**src/rtl/queue_arb.sv**
```systemverilog
`default_nettype none
// ============================================================================
// Module   : queue_arb
// Purpose  : Three-way round-robin arbiter (two writers, one reader) in front
//            of an external queue. One queue operation is in flight at a time;
//            each operation takes IDLE -> WR/RD -> GAP, i.e. three cycles.
//            Occupancy is tracked locally and checked against the queue's
//            non-empty flag.
// Ports    : CLK, RST          clock, synchronous active-high reset
//            REQ0/REQ1, DI0/DI1 write requests and their data
//            ACK0/ACK1          one-cycle write-complete pulses
//            RDREQ, RDACK, RDO  read request, read-complete pulse, read word
//            QPUS/QPOP, QDI     push/pop strobes and write data to the queue
//            QDO, QDF           queue head word and non-empty flag
//            CNT, FULL, EMPTY   occupancy and derived flags
//            ERR                sticky occupancy/queue-flag mismatch
// Revision : 1.0  initial release
// ============================================================================
module queue_arb #(
  parameter int BITSIZE = 8,
  parameter int ADDSIZE = 10
) (
  input  logic               CLK,
  input  logic               RST,
  input  logic               REQ0,
  input  logic               REQ1,
  input  logic [BITSIZE-1:0] DI0,
  input  logic [BITSIZE-1:0] DI1,
  output logic               ACK0,
  output logic               ACK1,
  input  logic               RDREQ,
  output logic               RDACK,
  output logic [BITSIZE-1:0] RDO,
  output logic               QPUS,
  output logic               QPOP,
  output logic [BITSIZE-1:0] QDI,
  input  logic [BITSIZE-1:0] QDO,
  input  logic               QDF,
  output logic [ADDSIZE-1:0] CNT,
  output logic               FULL,
  output logic               EMPTY,
  output logic               ERR
);

  typedef enum logic [1:0] {
    S_IDLE = 2'd0,
    S_WR   = 2'd1,
    S_RD   = 2'd2,
    S_GAP  = 2'd3
  } state_t;

  // Source encoding for the round-robin pointer and the grant record.
  localparam logic [1:0] C_SRC_R0 = 2'd0;
  localparam logic [1:0] C_SRC_R1 = 2'd1;
  localparam logic [1:0] C_SRC_RD = 2'd2;

  localparam logic [ADDSIZE-1:0] C_MAX = '1;
  localparam logic [ADDSIZE-1:0] C_ONE = {{(ADDSIZE-1){1'b0}}, 1'b1};

  state_t             r_state;
  state_t             w_state_nxt;
  logic [1:0]         r_last;     // last granted source
  logic [1:0]         r_gsrc;     // source owning the operation in flight
  logic [BITSIZE-1:0] r_qdi;
  logic [BITSIZE-1:0] r_rdo;
  logic [ADDSIZE-1:0] r_cnt;
  logic [ADDSIZE-1:0] w_cnt_nxt;
  logic               r_full;
  logic               r_empty;
  logic               r_err;

  logic [3:0]         w_elig;     // bit 3 is a constant-zero pad for 2-bit indexing
  logic [1:0]         w_o0;
  logic [1:0]         w_o1;
  logic [1:0]         w_o2;
  logic               w_grant;
  logic [1:0]         w_gsel;

  always_comb begin
    w_state_nxt = r_state;
    w_cnt_nxt   = r_cnt;
    w_grant     = 1'b0;
    w_gsel      = C_SRC_R0;
    w_o0        = C_SRC_R0;
    w_o1        = C_SRC_R1;
    w_o2        = C_SRC_RD;
    w_elig      = {1'b0, RDREQ & ~r_empty, REQ1 & ~r_full, REQ0 & ~r_full};

    // Search order starts at the source after the last granted one.
    case (r_last)
      C_SRC_R0: begin w_o0 = C_SRC_R1; w_o1 = C_SRC_RD; w_o2 = C_SRC_R0; end
      C_SRC_R1: begin w_o0 = C_SRC_RD; w_o1 = C_SRC_R0; w_o2 = C_SRC_R1; end
      default:  begin w_o0 = C_SRC_R0; w_o1 = C_SRC_R1; w_o2 = C_SRC_RD; end
    endcase

    if (w_elig[w_o0]) begin
      w_grant = 1'b1;
      w_gsel  = w_o0;
    end else if (w_elig[w_o1]) begin
      w_grant = 1'b1;
      w_gsel  = w_o1;
    end else if (w_elig[w_o2]) begin
      w_grant = 1'b1;
      w_gsel  = w_o2;
    end

    case (r_state)
      S_IDLE: begin
        if (w_grant) begin
          w_state_nxt = (w_gsel == C_SRC_RD) ? S_RD : S_WR;
        end
      end
      S_WR: begin
        w_state_nxt = S_GAP;
        if (r_cnt != C_MAX) begin
          w_cnt_nxt = r_cnt + C_ONE;
        end
      end
      S_RD: begin
        w_state_nxt = S_GAP;
        if (r_cnt != '0) begin
          w_cnt_nxt = r_cnt - C_ONE;
        end
      end
      default: begin
        w_state_nxt = S_IDLE;
      end
    endcase
  end

  always_ff @(posedge CLK) begin
    if (RST) begin
      r_state <= S_IDLE;
      r_last  <= C_SRC_RD;      // so R0 is searched first
      r_gsrc  <= C_SRC_R0;
      r_qdi   <= '0;
      r_rdo   <= '0;
      r_cnt   <= '0;
      r_full  <= 1'b0;
      r_empty <= 1'b1;
      r_err   <= 1'b0;
    end else begin
      r_state <= w_state_nxt;
      r_cnt   <= w_cnt_nxt;
      r_full  <= (w_cnt_nxt == C_MAX);
      r_empty <= (w_cnt_nxt == '0);

      if (r_state == S_IDLE && w_grant) begin
        r_last <= w_gsel;
        r_gsrc <= w_gsel;
        case (w_gsel)
          C_SRC_R0: r_qdi <= DI0;
          C_SRC_R1: r_qdi <= DI1;
          default:  r_rdo <= QDO;  // head captured before the pop strobe
        endcase
      end

      // Queue flag is only trusted between operations.
      if (r_state == S_IDLE && (QDF != (r_cnt != '0))) begin
        r_err <= 1'b1;
      end
    end
  end

  // Strobes and acks decode straight from the state register, so a reset
  // edge drops them immediately and an aborted operation never acks.
  assign QPUS  = (r_state == S_WR);
  assign QPOP  = (r_state == S_RD);
  assign ACK0  = (r_state == S_GAP) && (r_gsrc == C_SRC_R0);
  assign ACK1  = (r_state == S_GAP) && (r_gsrc == C_SRC_R1);
  assign RDACK = (r_state == S_GAP) && (r_gsrc == C_SRC_RD);
  assign QDI   = r_qdi;
  assign RDO   = r_rdo;
  assign CNT   = r_cnt;
  assign FULL  = r_full;
  assign EMPTY = r_empty;
  assign ERR   = r_err;

endmodule
`default_nettype wire

```
**config.mk**
```make
export PLATFORM = asap7
export DESIGN_NAME = queue_arb
export DESIGN_NICKNAME = d
export VERILOG_FILES = /design/src/rtl/queue_arb.sv
export SDC_FILE = /design/constraint.sdc
export NUM_CORES = 1
export LEC_CHECK = 0
export BUFFER_PORTS_ARGS = -buffer_cell BUFx2_ASAP7_75t_R
export CAP_MARGIN = 10
export CORE_AREA = 1 1 10.7 8.5
export CORNER = WC
export CTS_CLUSTER_DIAMETER = 5
export DETAILED_ROUTE_END_ITERATION = 10
export DIE_AREA = 0 0 11.7 9.5
export GPL_TIMING_DRIVEN = 0
export PLACE_DENSITY_LB_ADDON = 0.2
export SKIP_CTS_REPAIR_TIMING = 1
export SYNTH_ARGS = -nofsm -noshare
export SYNTH_HDL_FRONTEND = slang
export SYNTH_SLANG_ARGS = --single-unit
```
**constraint.sdc**
```tcl
# times in ps, capacitances in fF
create_clock -name CLK -period 470 [get_ports CLK]
set_clock_uncertainty 5 [all_clocks]
set_input_delay 94 -clock CLK [delete_from_list [all_inputs] [get_ports CLK]]
set_output_delay 94 -clock CLK [all_outputs]
set_load 5 [all_outputs]
```
**asap7_excerpts/config.mk**
```make
# Excerpt of asap7/config.mk
# A value set with ?= is a default, which the design's own settings replace.
export DONT_USE_CELLS          = *x1p*_ASAP7* *xp*_ASAP7*
export DONT_USE_CELLS          += SDF* ICG*
export IO_PLACER_H             ?= M4
export IO_PLACER_V             ?= M5
export PLACE_DENSITY ?= 0.60
export MIN_ROUTING_LAYER       ?= M2
export MIN_CLK_ROUTING_LAYER   ?= M4
export MAX_ROUTING_LAYER       ?= M7
```
**asap7_excerpts/tech.lef**
```lef
# Excerpt of asap7/lef/asap7_tech_1x_201209.lef
LAYER M2
  TYPE ROUTING ;
  DIRECTION HORIZONTAL ;
  WIDTH 0.018 ;
  PITCH 0.045 0.036 ;
END M2
LAYER M3
  TYPE ROUTING ;
  DIRECTION VERTICAL ;
  PITCH 0.036 ;
  WIDTH 0.018 ;
END M3
LAYER M4
  TYPE ROUTING ;
  DIRECTION HORIZONTAL ;
  PITCH 0.048 ;
  WIDTH 0.024 ;
END M4
LAYER M5
  TYPE ROUTING ;
  DIRECTION VERTICAL ;
  PITCH 0.048 ;
  WIDTH 0.024 ;
END M5
LAYER M6
  TYPE ROUTING ;
  DIRECTION HORIZONTAL ;
  PITCH 0.064 ;
  WIDTH 0.032 ;
END M6
LAYER M7
  TYPE ROUTING ;
  DIRECTION VERTICAL ;
  PITCH 0.064 ;
  WIDTH 0.032 ;
  TYPE ROUTING ;
  DIRECTION VERTICAL ;
END M7
# Excerpt of asap7/lef/asap7sc7p5t_28_R_1x_220121a.lef
SITE asap7sc7p5t
  CLASS CORE ;
  SIZE 0.054 BY 0.270 ;
END asap7sc7p5t
```
**asap7_excerpts/setRC.tcl**
```tcl
# Excerpt of asap7/setRC.tcl
# kohm/um and fF/um, for estimates until the routed wires are extracted.
set_layer_rc -layer M2 -resistance 4.62311E-02 -capacitance 1.84542E-01
set_layer_rc -layer M3 -resistance 3.63251E-02 -capacitance 1.53955E-01
set_layer_rc -layer M4 -resistance 2.03083E-02 -capacitance 1.89434E-01
set_layer_rc -layer M5 -resistance 1.93005E-02 -capacitance 1.71593E-01
set_layer_rc -layer M6 -resistance 1.18619E-02 -capacitance 1.76146E-01
set_layer_rc -layer M7 -resistance 1.25311E-02 -capacitance 1.47030E-01
set_wire_rc -signal -resistance 3.23151E-02 -capacitance 1.73323E-01
set_wire_rc -clock -resistance 5.13971E-02 -capacitance 1.44549E-01
```
**asap7_excerpts/cells.lib**
```liberty
/* An excerpt, not the whole library; the values are those that the flow read. Cells: for some kinds
   of gate, the type with the most instances after synthesis of run 1. Some cells of the worst setup
   path after layout of run 1 are included. Delay tables are given for some arcs of that path. Where
   several tables fit an arc's edges, the slowest sets its delay; tables that set no delay on this
   path are left out. The other tables are samples, cut to their first index points. All files have
   the units and conditions of the first. Everything else is left out. */
/* asap7/lib/NLDM/asap7sc7p5t_INVBUF_RVT_SS_nldm_220122.lib.gz */
library (asap7sc7p5t_INVBUF_RVT_SS_nldm_211120) {
  delay_model : table_lookup;
  capacitive_load_unit (1,ff);
  leakage_power_unit : "1pW";
  time_unit : "1ps";
  voltage_unit : "1V";
  input_threshold_pct_fall : 50;
  input_threshold_pct_rise : 50;
  nom_temperature : 100;
  nom_voltage : 0.63;
  output_threshold_pct_fall : 50;
  output_threshold_pct_rise : 50;
  slew_lower_threshold_pct_fall : 10;
  slew_lower_threshold_pct_rise : 10;
  slew_upper_threshold_pct_fall : 90;
  slew_upper_threshold_pct_rise : 90;
  operating_conditions (PVT_0P63V_100C) {
    process : 1;
    temperature : 100;
    voltage : 0.63;
  }
  cell (BUFx2_ASAP7_75t_R) {
    area : 0.0729;
    leakage_power () {
      value : 1885.9;
    }
    pin (Y) {
      direction : output;
      function : "A";
      max_capacitance : 92.16;
    }
    pin (A) {
      direction : input;
      capacitance : 0.5065;
      rise_capacitance : 0.5065;
      fall_capacitance : 0.506375;
    }
  }
  cell (INVx1_ASAP7_75t_R) {
    area : 0.04374;
    leakage_power () {
      value : 707.158;
    }
    pin (Y) {
      direction : output;
      function : "!A";
      max_capacitance : 46.08;
    }
    pin (A) {
      direction : input;
      capacitance : 0.578766;
      rise_capacitance : 0.578766;
      fall_capacitance : 0.578112;
    }
  }
}
/* asap7/lib/NLDM/asap7sc7p5t_OA_RVT_SS_nldm_211120.lib.gz */
library (asap7sc7p5t_OA_RVT_SS_nldm_211120) {
  lu_table_template (delay_template_7x7_x1) {
    variable_1 : input_net_transition;
    variable_2 : total_output_net_capacitance;
  }
  power_lut_template (power_template_7x7_x1) {
    variable_1 : input_transition_time;
    variable_2 : total_output_net_capacitance;
  }
  cell (OA211x2_ASAP7_75t_R) {
    area : 0.11664;
    leakage_power () {
      value : 2244.72;
    }
    pin (Y) {
      direction : output;
      function : "(A1 * B * C) + (A2 * B * C)";
      max_capacitance : 92.16;
      timing () {
        related_pin : "C";
        timing_sense : positive_unate;
        timing_type : combinational;
        when : "(A1 * A2 * B)";
        cell_fall (delay_template_7x7_x1) {
          index_1 ("5, 10, 20, 40, 80, 160, 320");
          index_2 ("1.44, 2.88, 5.76, 11.52, 23.04, 46.08, 92.16");
          values ( \
            "55.3076, 61.622, 71.4805, 87.7391, 116.997, 173.55, 285.534", \
            "56.8892, 63.1709, 73.0247, 89.2667, 118.586, 175.052, 287.016", \
            "60.2558, 66.5479, 76.3532, 92.6877, 122.004, 178.452, 290.452", \
            "67.6786, 73.9354, 83.786, 100.105, 129.462, 185.945, 297.911", \
            "82.7357, 88.9136, 98.7675, 115.105, 144.441, 200.895, 312.886", \
            "109.168, 115.834, 126.065, 142.508, 171.878, 228.248, 340.224", \
            "146.833, 154.321, 165.662, 183.218, 213.314, 269.73, 381.673" \
          );
        }
      }
      internal_power () {
        related_pin : "C";
        when : "(!A1 * A2 * B)";
        rise_power (power_template_7x7_x1) {
          index_1 ("5, 10, 20");
          index_2 ("1.44, 2.88, 5.76");
          values ( \
            "0.144204, 0.147983, 0.153356", \
            "0.143526, 0.147316, 0.152739", \
            "0.142332, 0.146423, 0.15177" \
          );
        }
      }
    }
    pin (A1) {
      direction : input;
      capacitance : 0.452518;
      rise_capacitance : 0.450054;
      fall_capacitance : 0.452518;
    }
    pin (A2) {
      direction : input;
      capacitance : 0.481403;
      rise_capacitance : 0.481403;
      fall_capacitance : 0.480953;
    }
    pin (B) {
      direction : input;
      capacitance : 0.364942;
      rise_capacitance : 0.364942;
      fall_capacitance : 0.359935;
    }
    pin (C) {
      direction : input;
      capacitance : 0.375156;
      rise_capacitance : 0.375156;
      fall_capacitance : 0.368269;
    }
  }
}
/* asap7/lib/NLDM/asap7sc7p5t_SEQ_RVT_SS_nldm_220123.lib */
library (asap7sc7p5t_SEQ_RVT_SS_nldm_220123) {
  power_lut_template (passive_power_template_7x1) {
    variable_1 : input_transition_time;
  }
  cell (DFFHQNx1_ASAP7_75t_R) {
    area : 0.2916;
    leakage_power () {
      value : 3148.24;
    }
    pin (QN) {
      direction : output;
      function : "IQN";
      max_capacitance : 46.08;
    }
    pin (CLK) {
      direction : input;
      capacitance : 0.446638;
      rise_capacitance : 0.446567;
      fall_capacitance : 0.446638;
      internal_power () {
        when : "(!D * !QN)";
        fall_power (passive_power_template_7x1) {
          index_1 ("5, 10");
          values ( \
            "0.451302, 0.449199" \
          );
        }
      }
    }
    pin (D) {
      direction : input;
      capacitance : 0.524726;
      rise_capacitance : 0.524726;
      fall_capacitance : 0.518657;
    }
    ff (IQN,IQNN) {
      clocked_on : "CLK";
      next_state : "!D";
    }
  }
}
/* asap7/lib/NLDM/asap7sc7p5t_SIMPLE_RVT_SS_nldm_211120.lib.gz */
library (asap7sc7p5t_SIMPLE_RVT_SS_nldm_211120) {
  lu_table_template (delay_template_7x7_x1) {
    variable_1 : input_net_transition;
    variable_2 : total_output_net_capacitance;
  }
  cell (NOR3x2_ASAP7_75t_R) {
    area : 0.2916;
    pin (Y) {
      direction : output;
      function : "(!A * !B * !C)";
      max_capacitance : 92.16;
      timing () {
        related_pin : "C";
        timing_sense : negative_unate;
        timing_type : combinational;
        cell_rise (delay_template_7x7_x1) {
          index_1 ("5, 10, 20, 40, 80, 160, 320");
          index_2 ("1.44, 2.88, 5.76, 11.52, 23.04, 46.08, 92.16");
          values ( \
            "17.9263, 22.6258, 31.9212, 50.4329, 87.3324, 161.124, 308.71", \
            "19.5372, 24.26, 33.5825, 52.0841, 89.0153, 162.813, 310.394", \
            "22.098, 26.8548, 36.1901, 54.7522, 91.6729, 165.482, 313.077", \
            "25.7144, 30.8963, 40.4492, 59.0229, 96.0093, 169.834, 317.391", \
            "29.7041, 35.7859, 46.6623, 66.4519, 103.516, 177.431, 324.807", \
            "33.1788, 40.7538, 53.885, 76.8493, 117.098, 191.289, 338.755", \
            "33.198, 43.5123, 60.8972, 89.1602, 136.766, 218.606, 366.752" \
          );
        }
      }
    }
    pin (A) {
      direction : input;
      capacitance : 2.50344;
      rise_capacitance : 2.50344;
      fall_capacitance : 2.49566;
    }
    pin (B) {
      direction : input;
      capacitance : 2.43679;
      rise_capacitance : 2.37101;
      fall_capacitance : 2.43679;
    }
    pin (C) {
      direction : input;
      capacitance : 2.24021;
      rise_capacitance : 2.15452;
      fall_capacitance : 2.24021;
    }
  }
  cell (OR3x1_ASAP7_75t_R) {
    area : 0.08748;
    pin (Y) {
      direction : output;
      function : "(A) + (B) + (C)";
      max_capacitance : 46.08;
      timing () {
        related_pin : "A";
        timing_sense : positive_unate;
        timing_type : combinational;
        cell_fall (delay_template_7x7_x1) {
          index_1 ("5, 10, 20, 40, 80, 160, 320");
          index_2 ("0.72, 1.44, 2.88, 5.76, 11.52, 23.04, 46.08");
          values ( \
            "40.2782, 45.7847, 54.8203, 70.3233, 98.9317, 154.837, 266.233", \
            "41.0128, 46.5391, 55.5728, 71.062, 99.6926, 155.596, 266.997", \
            "43.2267, 48.7517, 57.772, 73.2835, 101.901, 157.831, 269.216", \
            "48.7704, 54.2611, 63.2867, 78.7947, 107.433, 163.352, 274.741", \
            "58.1873, 64.1409, 73.3708, 89.0467, 117.685, 173.83, 285.179", \
            "71.2779, 77.2032, 86.6937, 102.781, 132.016, 187.896, 299.295", \
            "89.822, 96.1613, 106.068, 122.492, 151.865, 208.502, 320.693" \
          );
        }
      }
    }
    pin (A) {
      direction : input;
      capacitance : 0.549179;
      rise_capacitance : 0.549179;
      fall_capacitance : 0.548439;
    }
    pin (B) {
      direction : input;
      capacitance : 0.510903;
      rise_capacitance : 0.504309;
      fall_capacitance : 0.510903;
    }
    pin (C) {
      direction : input;
      capacitance : 0.511424;
      rise_capacitance : 0.50249;
      fall_capacitance : 0.511424;
    }
  }
}
```
# ---- Word-level counts from Yosys, hierarchy flattened
# Index checks and enable logic that the tools add are counted.
dict set report op_classes {
  n_reduce_logical 16
  mux 22
  bitwise_logic 6
  addsub 2
  eq_ne 12
  order_cmp 3
}
# operator n
set op_table {}
lappend op_table {{10-bit two-way mux} 2}
lappend op_table {{10-bit case mux with 2 select lines} 1}
lappend op_table {{2-bit case mux with 2 select lines} 4}
lappend op_table {{8-bit case mux with 2 select lines} 1}
lappend op_table {{10-bit by 1-bit adder with 10-bit output (second input constant)} 1}
lappend op_table {{10-bit equality test (second input constant)} 1}
lappend op_table {{10-bit logical NOT} 1}
lappend op_table {{2-bit two-way mux} 5}
lappend op_table {{10-bit != test (second input constant)} 1}
lappend op_table {{10-bit nonzero test} 1}
lappend op_table {{10-bit by 1-bit subtractor with 10-bit output (second input constant)} 1}
lappend op_table {{2-bit by 3-bit < comparator with 1-bit output (second input constant)} 3}
lappend op_table {{2-bit by 1-bit equality test with 1-bit output (second input constant)} 4}
lappend op_table {{2-bit equality test (second input constant)} 4}
lappend op_table {{2-bit logical NOT} 4}
lappend op_table {{1-bit binary-select mux with 2-bit select} 3}
lappend op_table {{1-bit two-way mux} 6}
lappend op_table {{1-bit logical AND} 5}
lappend op_table {{2-bit AND reduction} 2}
lappend op_table {{2-bit OR reduction} 2}
lappend op_table {{1-bit AND} 3}
lappend op_table {{1-bit inverter} 3}
lappend op_table {{2-bit != test (second input constant)} 1}
lappend op_table {{2-bit nonzero test} 1}
lappend op_table {{1-bit != test} 1}
dict set report word_totals {
  input_bits 30
  output_inout_bits 34
  word_cells 70
  register_bits 35
}

# ---- Logic depth before layout (Yosys ltp)
# Gate-level depths: netlist of run 1.
dict set report depth {
  word_depth 11
  depth_mapped 8
  ltp_nobuf 7
}

# ---- Worst setup path before layout of run 1
# OpenSTA, ideal clock, no wires.
dict set report synth_path {
  kind {flip-flop to flip-flop}
  start {reg r_cnt[1] (netlist: CNT[1])}
  end {reg r_full (netlist: FULL)}
  required_time_ps 435.1
  path_slack_ps -29.1
  t_arrival_ps 464.2
  path_buffers 1
  period_less_slack_ps 499.1
  setup_ps 29.9
  stages_incl_launch_ff 8
  cell_sequence {DFFHQNx1 > BUFx4f > OR4x1 > OR3x1 > OR3x1 > OA211x2 > OR4x1 > NOR3x2}
}
dict set report synth_between {
  elab_chain_cells 4
  elab_cells_between_ends 8
  classes_between {2 x add/sub; 2 x eq/ne; 3 x mux; 1 x reduce/logical}
}
# element line
set synth_lines {}
lappend synth_lines {{start: declaration} 66} ;# logic [ADDSIZE-1:0] r_cnt;
lappend synth_lines {{start signal: assignment} 144} ;# r_cnt <= w_cnt_nxt;
lappend synth_lines {{10-bit by 1-bit subtractor with 10-bit output (tied with other cells)} 122} ;# w_cnt_nxt = r_cnt - C_ONE;
lappend synth_lines {{10-bit two-way mux (on tied branches)} {121, 115}}
lappend synth_lines {{10-bit case mux with 2 select lines (*)} 107} ;# case (r_state)
lappend synth_lines {{10-bit equality test (*)} 145} ;# r_full <= (w_cnt_nxt == C_MAX);
lappend synth_lines {{end signal: assignment} 145}
lappend synth_lines {{end: declaration} 68} ;# logic r_full;
# Mark *: on every way between the ends. The rest lies on a longest branch, timed or not.
# A chain may end at the register's enable or synchronous reset.

# ---- Final worst setup path of run 1
# Ends and elaborated chain as after synthesis.

# ---- Use of the excerpt's cells after synthesis of run 1
# cell_type n total_area_um2
set synth_cell_usage {}
lappend synth_cell_usage {INVx1 41 1.793}
lappend synth_cell_usage {DFFHQNx1 34 9.914}
lappend synth_cell_usage {BUFx2 32 2.333}
lappend synth_cell_usage {OA211x2 27 3.149}
lappend synth_cell_usage {OR3x1 8 0.700}
lappend synth_cell_usage {NOR3x2 1 0.292}
lappend synth_cell_usage {{other types (26)} 153 15.469}
lappend synth_cell_usage {total 296 33.651}

# ---- Slew, load and delay along the final worst setup path of run 1
# With extracted wires. A load is pins plus wire; the timer also models wire resistance, so a delay can differ from the table's value at that load.
dict set report layout_path_start {
  kind {flip-flop to flip-flop}
  launch_clk_at_ps 74.9
}
# cell_type arc edges wire_delay_in_ps input_slew_ps fanout load_cap_fF arc_delay_ps
set layout_arcs {}
lappend layout_arcs {DFFHQNx1 {CLK -> QN} {rise -> fall} 0.0 49.1 2 1.70 94.2}
lappend layout_arcs {BUFx6f {A -> Y} {fall -> fall} 0.1 43.1 4 2.58 36.1}
lappend layout_arcs {OR4x1 {B -> Y} {fall -> fall} 0.2 12.5 3 1.96 64.8}
lappend layout_arcs {OR3x1 {A -> Y} {fall -> fall} 0.2 36.2 2 1.35 52.5}
lappend layout_arcs {OR3x1 {C -> Y} {fall -> fall} 0.1 25.4 5 3.83 66.8}
lappend layout_arcs {OA211x2 {C -> Y} {fall -> fall} 0.3 51.1 3 2.13 74.7}
lappend layout_arcs {OR4x1 {B -> Y} {fall -> fall} 0.3 28.1 1 2.45 71.2}
lappend layout_arcs {NOR3x2 {C -> Y} {fall -> rise} 0.2 41.0 1 0.68 23.1}
dict set report layout_path_end {
  t_arrival_ps 559.8
  required_time_ps 518.5
  path_slack_ps -41.3
}

==> flow_metrics.tcl, run 1 <==
set metrics [dict create \
    status "finished, violations left" \
    failed_checks "setup timing" \
    gr-total-overflow 0 \
    h-tree-depth 2 \
    dr_total_vias 2847 \
    m3_length_um 325 \
    grt_pass1_vias 2634 \
    p_leak_nw 565.7 \
    synth_compound_area_share_pct 23.40 \
    die_width_um 11.70 \
    p_int_mw 0.1988 \
    cpMaxStageDelayCell "DFFHQNx1" \
    place_area_um2 39.77 \
    synth_comb_area_leader "simple AND/OR/NAND/NOR gates" \
    port_buffers 62 \
    fin_crit_ps 511.3 \
    drive_gt1_share_pct 48.02 \
    wl_per_cell_um 1.709 \
    fin_area_um2 41.92 \
    path_cells "BUFx6f > OR4x1 > OR3x1 > OR3x1 > OA211x2 > OR4x1 > NOR3x2" \
    cts_sinks 34 \
    routed-wl-m4_um 86 \
    crit_family "simple AND/OR/NAND/NOR gates" \
    min-delay-path-class "input port to flop" \
    clkPwrFrac_pct 13.8 \
    synth_area_um2 33.65 \
    startpoint_type "flop" \
    yosysWarnings 1 \
    maxSlewViolCount 0 \
    cp.arrival_ps 560 \
    fp.dieH_um 9.500 \
    viasPerCell 6.575 \
    yosysMostFrequentCell "INVx1" \
    setup_tns_ps -78.25 \
    grtUsagem4_pct 2.672 \
    cts-root-buf "BUFx2" \
    seq_area_frac_synth_pct 29.46 \
    preCtsSetupSlack_ps -52.92 \
    p_seq_share_pct 28.4 \
    min_period_over_period_pct 108.8 \
    netlist-cell-type-count 32 \
    io_pins 64 \
    clk_path_buf_depth 2 \
    grt_max_degree 12 \
    finalSetupViolations 2 \
    p_switching_mw 0.1317 \
    grtUsagem3_pct 14.53 \
    ant_nets 0 \
    cp_data_required_time_ps 518 \
    routedLengthm2_um 290 \
    grt_busiest_layer "M2" \
    syn_to_final_growth_pct 24.57 \
    coreArea_um2 70.47 \
    grt_pass1_wl_um 1162 \
    fmax_mhz 1956 \
    hold_slack_ps 36.56 \
    cap_violations 0 \
    swShare_pct 39.79 \
    use_m2_pct 19.24 \
    ys_async_sr_fraction_pct 0 \
    yosysTopAreaCell "DFFHQNx1" \
    ys.flop_type "DFFHQNx1" \
    yosys.area_share.simple_pct 31.50 \
    synth_area_leaders "DFFHQNx1, OA211x2, BUFx2" \
    wl_um 740 \
    p_per_area_nw_per_um2 7898 \
    ys_top_cells_by_count "INVx1, DFFHQNx1, BUFx2" \
    synth_cells 296 \
    cp_max_fo 5 \
    finalHoldViolCount 0 \
    total_power_mw 0.3311 \
    path_clk_slew_ps 54 \
    gp_congestion 0.5719 \
    ys_seq_elements 34 \
    netlist.area_leader.share_pct 29.46 \
    cp_num_buf_inv 1 \
    dr.pass1.iters 3 \
    worstSetupEndpointType "flop" \
    row_count 27 \
    drc 0 \
    vdd_ir_drop_max_mv 2.934 \
    clk_latency_ps 77 \
    worst_slew_pin_slew_ps 109.2 \
    slew_headroom_pct 65.88 \
    rsz0062_at_grt "yes" \
    synth_nets 326 \
    layout_setup_ws_ps -41.31 \
    initial_core_util_pct 47.76 \
    num-nets-final 408 \
    dieArea_um2 111.2 \
    critPathMaxStageDelay_ps 94 \
    dp_hpwl_um 577.1 \
    worstSetupPathType "flop to flop" \
    dr.first_iter.drc_count 77 \
    power_frac_comb_pct 57.7 \
    numCtsBuffers 5 \
    grt_usage_pct 8.057 \
    cts_tree "built" \
    synth-adder-area-share_pct 0 \
    diodes 0 \
    synth_xor_area_share_pct 1.906 \
    synth.avg_cell_area_um2 0.1137 \
]
-- final cells by class --
type / instances / area (um^2)
tap: 54 / 1.575
inverter: 41 / 1.808
clock inverter: 1 / 0.07290
multi-input combinational: 184 / 19.17
fill: 425 / 28.55
sequential: 34 / 9.914
clock buffer: 7 / 0.7727
timing repair buffer: 76 / 5.613
buffer: 36 / 2.989
-- layer usage --
layer,up-vias,part of all wire (%)
M2,1437,39
M3,191,44
M5,0,5.1
M4,47,12
M1,1172,-
M6,0,0
M7,-,0
-- power by group through the flow --
| stage | clock (mW) | sequential, mW | combinational (mW) |
|---|---|---|---|
| final | 0.0458 | 0.0941 | 0.191 |
| after global routing | 0.0484 | 0.0948 | 0.199 |
| after CTS | 0.0465 | 0.0943 | 0.181 |
| after floorplan | 0 | 0.0964 | 0.151 |
| after global placement | 0 | 0.0972 | 0.181 |
| after detailed placement | 0 | 0.0974 | 0.181 |
-- final timing paths --
path	from	to	slack, ps	cells past startpoint
max reg2reg	CNT[1]$_SDFF_PP0_	FULL$_SDFF_PP0_	-41	7
min	RST	r_gsrc[1]$_SDFFE_PP0P_	37	2
max	CNT[1]$_SDFF_PP0_	FULL$_SDFF_PP0_	-41	7
min reg2reg	ERR$_SDFFE_PP0P_	ERR$_SDFFE_PP0P_	92	2
-- cells in the final DEF, fill, tap and decap left out, drive strengths merged --
master,Yosys,routed
AND2,14,14
AND3,17,17
AND4,4,4
AND5,4,4
AO21,25,25
AO22,3,3
AO221,1,1
AO32,2,2
AOI21,2,2
AOI211,1,1
AOI22,1,1
AOI221,1,1
BUF,37,119
DFFHQN,34,34
INV,41,42
NAND2,16,16
NAND3,2,2
NOR2,17,17
NOR3,3,3
OA21,5,5
OA211,27,27
OA22,1,1
OAI21,3,3
OR2,7,7
OR3,8,8
OR4,11,11
OR5,5,5
XNOR2,4,4
-- flip-flops by register name, indices dropped and copies added, names as in the netlist --
signal   count
EMPTY        1
r_last       2
RDO          8
r_gsrc       1
ERR          1
FULL         1
CNT         10
QDI          8
r_state      2
-- through the flow --
step                cells  utilization, %
floorplan             296               -
CTS                   420           57.65
global placement      412           56.45
global route          433           59.49
finish                433           59.49
detailed placement    412           56.45
-- logic make-up after synthesis --
family | count (synthesis)
AO/OA/AOI/OAI | 72
flip-flops | 34
AND/OR/NAND/NOR | 108
XOR/XNOR | 4
buffers and inverters | 78
(Power assumes the default switching activity.)
==> run 2: changes to the inputs <==
- BUFFER_PORTS_ARGS: -buffer_cell BUFx2_ASAP7_75t_R -> default
- CORE_AREA: 1 1 10.7 8.5 -> 0.8 0.8 9.8 7.8
- DIE_AREA: 0 0 11.7 9.5 -> 0 0 10.6 8.6
- DONT_BUFFER_PORTS: default -> 1
- REMOVE_ABC_BUFFERS: default -> 1
==> flow_metrics.tcl, run 2 (same netlist as run 1, synthesis figures left out) <==
set metrics [dict create \
    fp.dieH_um 8.600 \
    worstSetupEndpointType "flop" \
    stdcell_count 359 \
    worst_slew_pin_slew_ps 163.4 \
    fin_crit_ps 501.7 \
    row_count 25 \
    p_leak_nw 454.7 \
    viasPerCell 7.660 \
    cpMaxStageDelayCell "DFFHQNx2" \
    largest_reg_flops 10 \
    grt_pass1_wl_um 1044 \
    path_cells "BUFx2 > AND5x2 > BUFx3 > AOI21x1 > OR4x1 > AND4x2 > OR5x1 > NOR3x2" \
    cp_data_required_time_ps 520 \
    final_common_cell "BUFx2" \
    dp_hpwl_um 488 \
    maxSlewViolCount 0 \
    vdd_ir_drop_max_mv 2.375 \
    h-tree-depth 2 \
    finalHoldViolCount 0 \
    dr.first_iter.drc_count 55 \
    min_period_over_period_pct 106.7 \
    die_width_um 10.60 \
    grt_pass1_vias 2158 \
    port_buffers 0 \
    gp_congestion 0.5859 \
    finalSetupViolations 2 \
    dr.pass1.iters 4 \
    clk_path_buf_depth 2 \
    critPathMaxStageDelay_ps 111 \
    grt_max_degree 25 \
    slew_headroom_pct 48.94 \
    numCtsBuffers 5 \
    drc 0 \
    clk_latency_ps 77 \
    p_per_area_nw_per_um2 8894 \
    num-nets-final 338 \
    status "finished, violations left" \
    cts-root-buf "BUFx2" \
    final_cell_mix "BUFx2, INVx1, DFFHQNx1, OA211x2, AO21x1" \
    ant_nets 0 \
    preCtsSetupSlack_ps -279.4 \
    cp.arrival_ps 552 \
    worstSetupPathType "flop to flop" \
    wl_um 752 \
    dieArea_um2 91.16 \
    min-delay-path-class "input port to flop" \
    cp_max_fo 7 \
    drive_gt1_share_pct 40.45 \
    diodes 0 \
    grt_usage_pct 8.901 \
    cts_sinks 34 \
    wl_per_cell_um 2.095 \
    path_clk_slew_ps 50 \
    cap_violations 0 \
    syn_to_final_growth_pct 8.794 \
    rsz0062_at_grt "yes" \
    io_pins 64 \
    gr-total-overflow 0 \
    fmax_mhz 1993 \
    place_area_um2 32.28 \
    startpoint_type "flop" \
    setup_tns_ps -62.93 \
    layout_setup_ws_ps -31.71 \
    coreArea_um2 60.51 \
    failed_checks "setup timing" \
    initial_core_util_pct 55.62 \
    placedCellCount 309 \
    cts_tree "built" \
    dr_total_vias 2750 \
    fin_area_um2 36.61 \
]
==> run 2: changes by cell type in the layout (fill, tap and decap cells not counted), moves of 2 or more <==
cell	previous run	this run
AND3x1	17	13
AND3x2	0	4
BUFx2	105	39
BUFx6f	4	2
DFFHQNx1	34	27
DFFHQNx2	0	7
INVx1	40	37
INVx2	1	4
==> run 2: metrics by stage <==
stage	hold WS [ps]	power (mW)	utilization [%]
2_1_floorplan	83.87	0.2344	-
3_3_place_gp	85.03	0.2504	53.35
3_5_place_dp	85.80	0.2507	53.35
4_1_cts	-6.242	0.2909	54.60
5_1_grt	0.1403	0.3345	60.51
6_report	6.796	0.3256	60.51
==> run 2: final timing paths <==
path	slack, ps	end	startpoint	cells past startpoint
min reg2reg	93	ERR$_SDFFE_PP0P_	ERR$_SDFFE_PP0P_	2
max reg2reg	-32	FULL$_SDFF_PP0_	CNT[2]$_SDFF_PP0_	8
max	-32	FULL$_SDFF_PP0_	CNT[2]$_SDFF_PP0_	8
min	7	r_state[1]$_SDFFE_PP0P_	RST	2
==> run 2: layout make-up <==
class,instances,area [um^2]
clock buffer,8,0.7582
multi-input combinational,185,19.30
tap,50,1.458
fill,348,23.90
sequential,34,10.02
timing repair buffer,41,3.222
inverter,41,1.852
==> run 2: where the power goes <==
part           leakage (nW)  total, mW  switching [mW]  internal [mW]
Combinational           348      0.182          0.0973         0.0846
Sequential             95.3      0.101          0.0123         0.0882
Clock                  11.8     0.0427          0.0226         0.0201
Total                   455      0.326           0.132          0.193
==> run 2: critical path: cells and delay by family (launching register included) <==
family,cells,cell delay [ps]
AND/OR/NAND/NOR,5,273
flip-flops,1,111
buffers and inverters,2,78
AO/OA/AOI/OAI,1,12
==> run 2: metal layers <==
metal,wire length (um),GRT usage [%],up-vias
M7,0,0,-
M6,0,0,0
M5,36,3.279,0
M4,104,3.782,51
M3,329,14.39,271
M2,282,22.44,1392
M1,-,-,1036
==> run 3: changes to the inputs <==
==> constraint.sdc (replaced) <==
# times in ps, capacitances in fF
create_clock -name CLK -period 470 [get_ports CLK]
set_clock_uncertainty 5 [all_clocks]
set_input_delay 0 -clock CLK [delete_from_list [all_inputs] [get_ports CLK]]
set_output_delay 0 -clock CLK [all_outputs]
set_load 5 [all_outputs]
==> flow_metrics.tcl, run 3 (same netlist as run 1, synthesis figures left out) <==
set metrics [dict create \
    dr_total_vias 2908 \
    grt_usage_pct 8.901 \
    cp.arrival_ps 555 \
    final_cell_mix "BUFx2, INVx1, DFFHQNx1, OA211x2, AO21x1" \
    slew_headroom_pct 48.70 \
    cp_num_buf_inv 2 \
    min_period_over_period_pct 107.1 \
    grt_max_degree 25 \
    row_count 25 \
    cp_max_fo 7 \
    dr.first_iter.drc_count 92 \
    wl_um 783 \
    rsz0062_at_grt "yes" \
    io_pins 64 \
    numCtsBuffers 5 \
    r2r_cells 8 \
    drive_gt1_share_pct 46.57 \
    gp_congestion 0.5859 \
    dr.pass1.iters 4 \
    hold_depth 1 \
    viasPerCell 7.270 \
    num-nets-final 379 \
    wl_per_cell_um 1.958 \
    diodes 0 \
    die_width_um 10.60 \
    cts_tree "built" \
    gr-total-overflow 0 \
    grt_pass1_wl_um 1044 \
    critPathMaxStageDelay_ps 113 \
    worstSetupEndpointType "flop" \
    critPathMostFrequentCell "BUFx3" \
    port_buffers 0 \
    cap_violations 0 \
    largest_reg_flops 10 \
    clk_latency_ps 77 \
    worstSetupPathType "flop to flop" \
    status "finished, violations left" \
    p_per_area_nw_per_um2 8396 \
    vdd_ir_drop_max_mv 2.053 \
    worst_slew_pin_slew_ps 164.2 \
    preCtsSetupSlack_ps -279.4 \
    path_clk_slew_ps 51 \
    nFillCells 338 \
    cp_data_required_time_ps 521 \
    fin_crit_ps 503.6 \
    cts-root-buf "BUFx2" \
    fmax_mhz 1986 \
    coreArea_um2 60.51 \
    fp.dieH_um 8.600 \
    layout_setup_ws_ps -33.59 \
    dieArea_um2 91.16 \
    finalHoldViolCount 15 \
    startpoint_type "flop" \
    final_common_cell "BUFx2" \
    hold_slack_ps -99.31 \
    place_area_um2 32.28 \
    failed_checks "hold timing, setup timing" \
    maxSlewViolCount 0 \
    crit_family "simple AND/OR/NAND/NOR gates" \
    finalSetupViolations 2 \
    cpMaxStageDelayCell "DFFHQNx2" \
    h-tree-depth 2 \
    syn_to_final_growth_pct 17.55 \
    clk_path_buf_depth 2 \
    min-delay-path-class "input port to flop" \
    drc 0 \
    dp_hpwl_um 488 \
    fin_area_um2 39.56 \
    path_cells "BUFx3 > AND5x2 > BUFx3 > AOI21x1 > OR4x1 > AND4x2 > OR5x1 > NOR3x2" \
    cts_sinks 34 \
    ant_nets 0 \
    p_leak_nw 489.4 \
    grt_pass1_vias 2158 \
    initial_core_util_pct 55.62 \
    worstSetupPathDepth 8 \
]
==> run 3: path summary, 6_finish.rpt <==
path	from	slack, ps	endpoint
hold / removal	RST	-99	r_gsrc[1]$_SDFFE_PP0P_
hold reg to reg	ERR$_SDFFE_PP0P_	94	ERR$_SDFFE_PP0P_
setup / recovery	CNT[3]$_SDFF_PP0_	-34	FULL$_SDFF_PP0_
setup reg to reg	CNT[3]$_SDFF_PP0_	-34	FULL$_SDFF_PP0_
==> run 3: per-layer routing <==
layer | part of all wire, % | global-route usage, % | wire length [um] | vias to the layer above
M7 | 0 | 0 | 0 | -
M6 | 0 | 0 | 0 | 0
M5 | 5.7 | 3.279 | 45 | 0
M4 | 13 | 3.782 | 100 | 50
M3 | 44 | 14.39 | 345 | 250
M2 | 37 | 22.44 | 291 | 1490
M1 | - | - | - | 1118
==> run 3: report_power, final <==
group	switching, mW	internal [mW]
Sequential	0.0124	0.0882
Combinational	0.0989	0.0895
Clock	0.0225	0.0201
==> run 3: per-stage QoR <==
stage	utilization (%)	std cells	TNS [ps]	power, mW
after floorplan	-	259	-519.3	0.2344
after global placement	53.35	309	-1530	0.2504
after detailed placement	53.35	309	-1571	0.2507
after CTS	54.60	317	-1811	0.2909
after global routing	65.37	400	-79.94	0.3411
final	65.37	400	-65.70	0.3321
==> run 3: final cells by class <==
cell class                 instances  area (um^2)  share of cell area (%)
multi-input combinational        185        19.26                   48.69
sequential                        34        10.02                   25.32
timing repair buffer              82        6.211                   15.70
inverter                          41        1.852                   4.681
tap                               50        1.458                   3.686
clock buffer                       8       0.7582                   1.917
==> run 3: worst reg2reg max path, stage delays in order, from the launching register on <==
cell and delay (ps):
DFFHQNx2 113, BUFx3 41, AND5x2 73, BUFx3 36, AOI21x1 13, OR4x1 61
AND4x2 37, OR5x1 86, NOR3x2 19
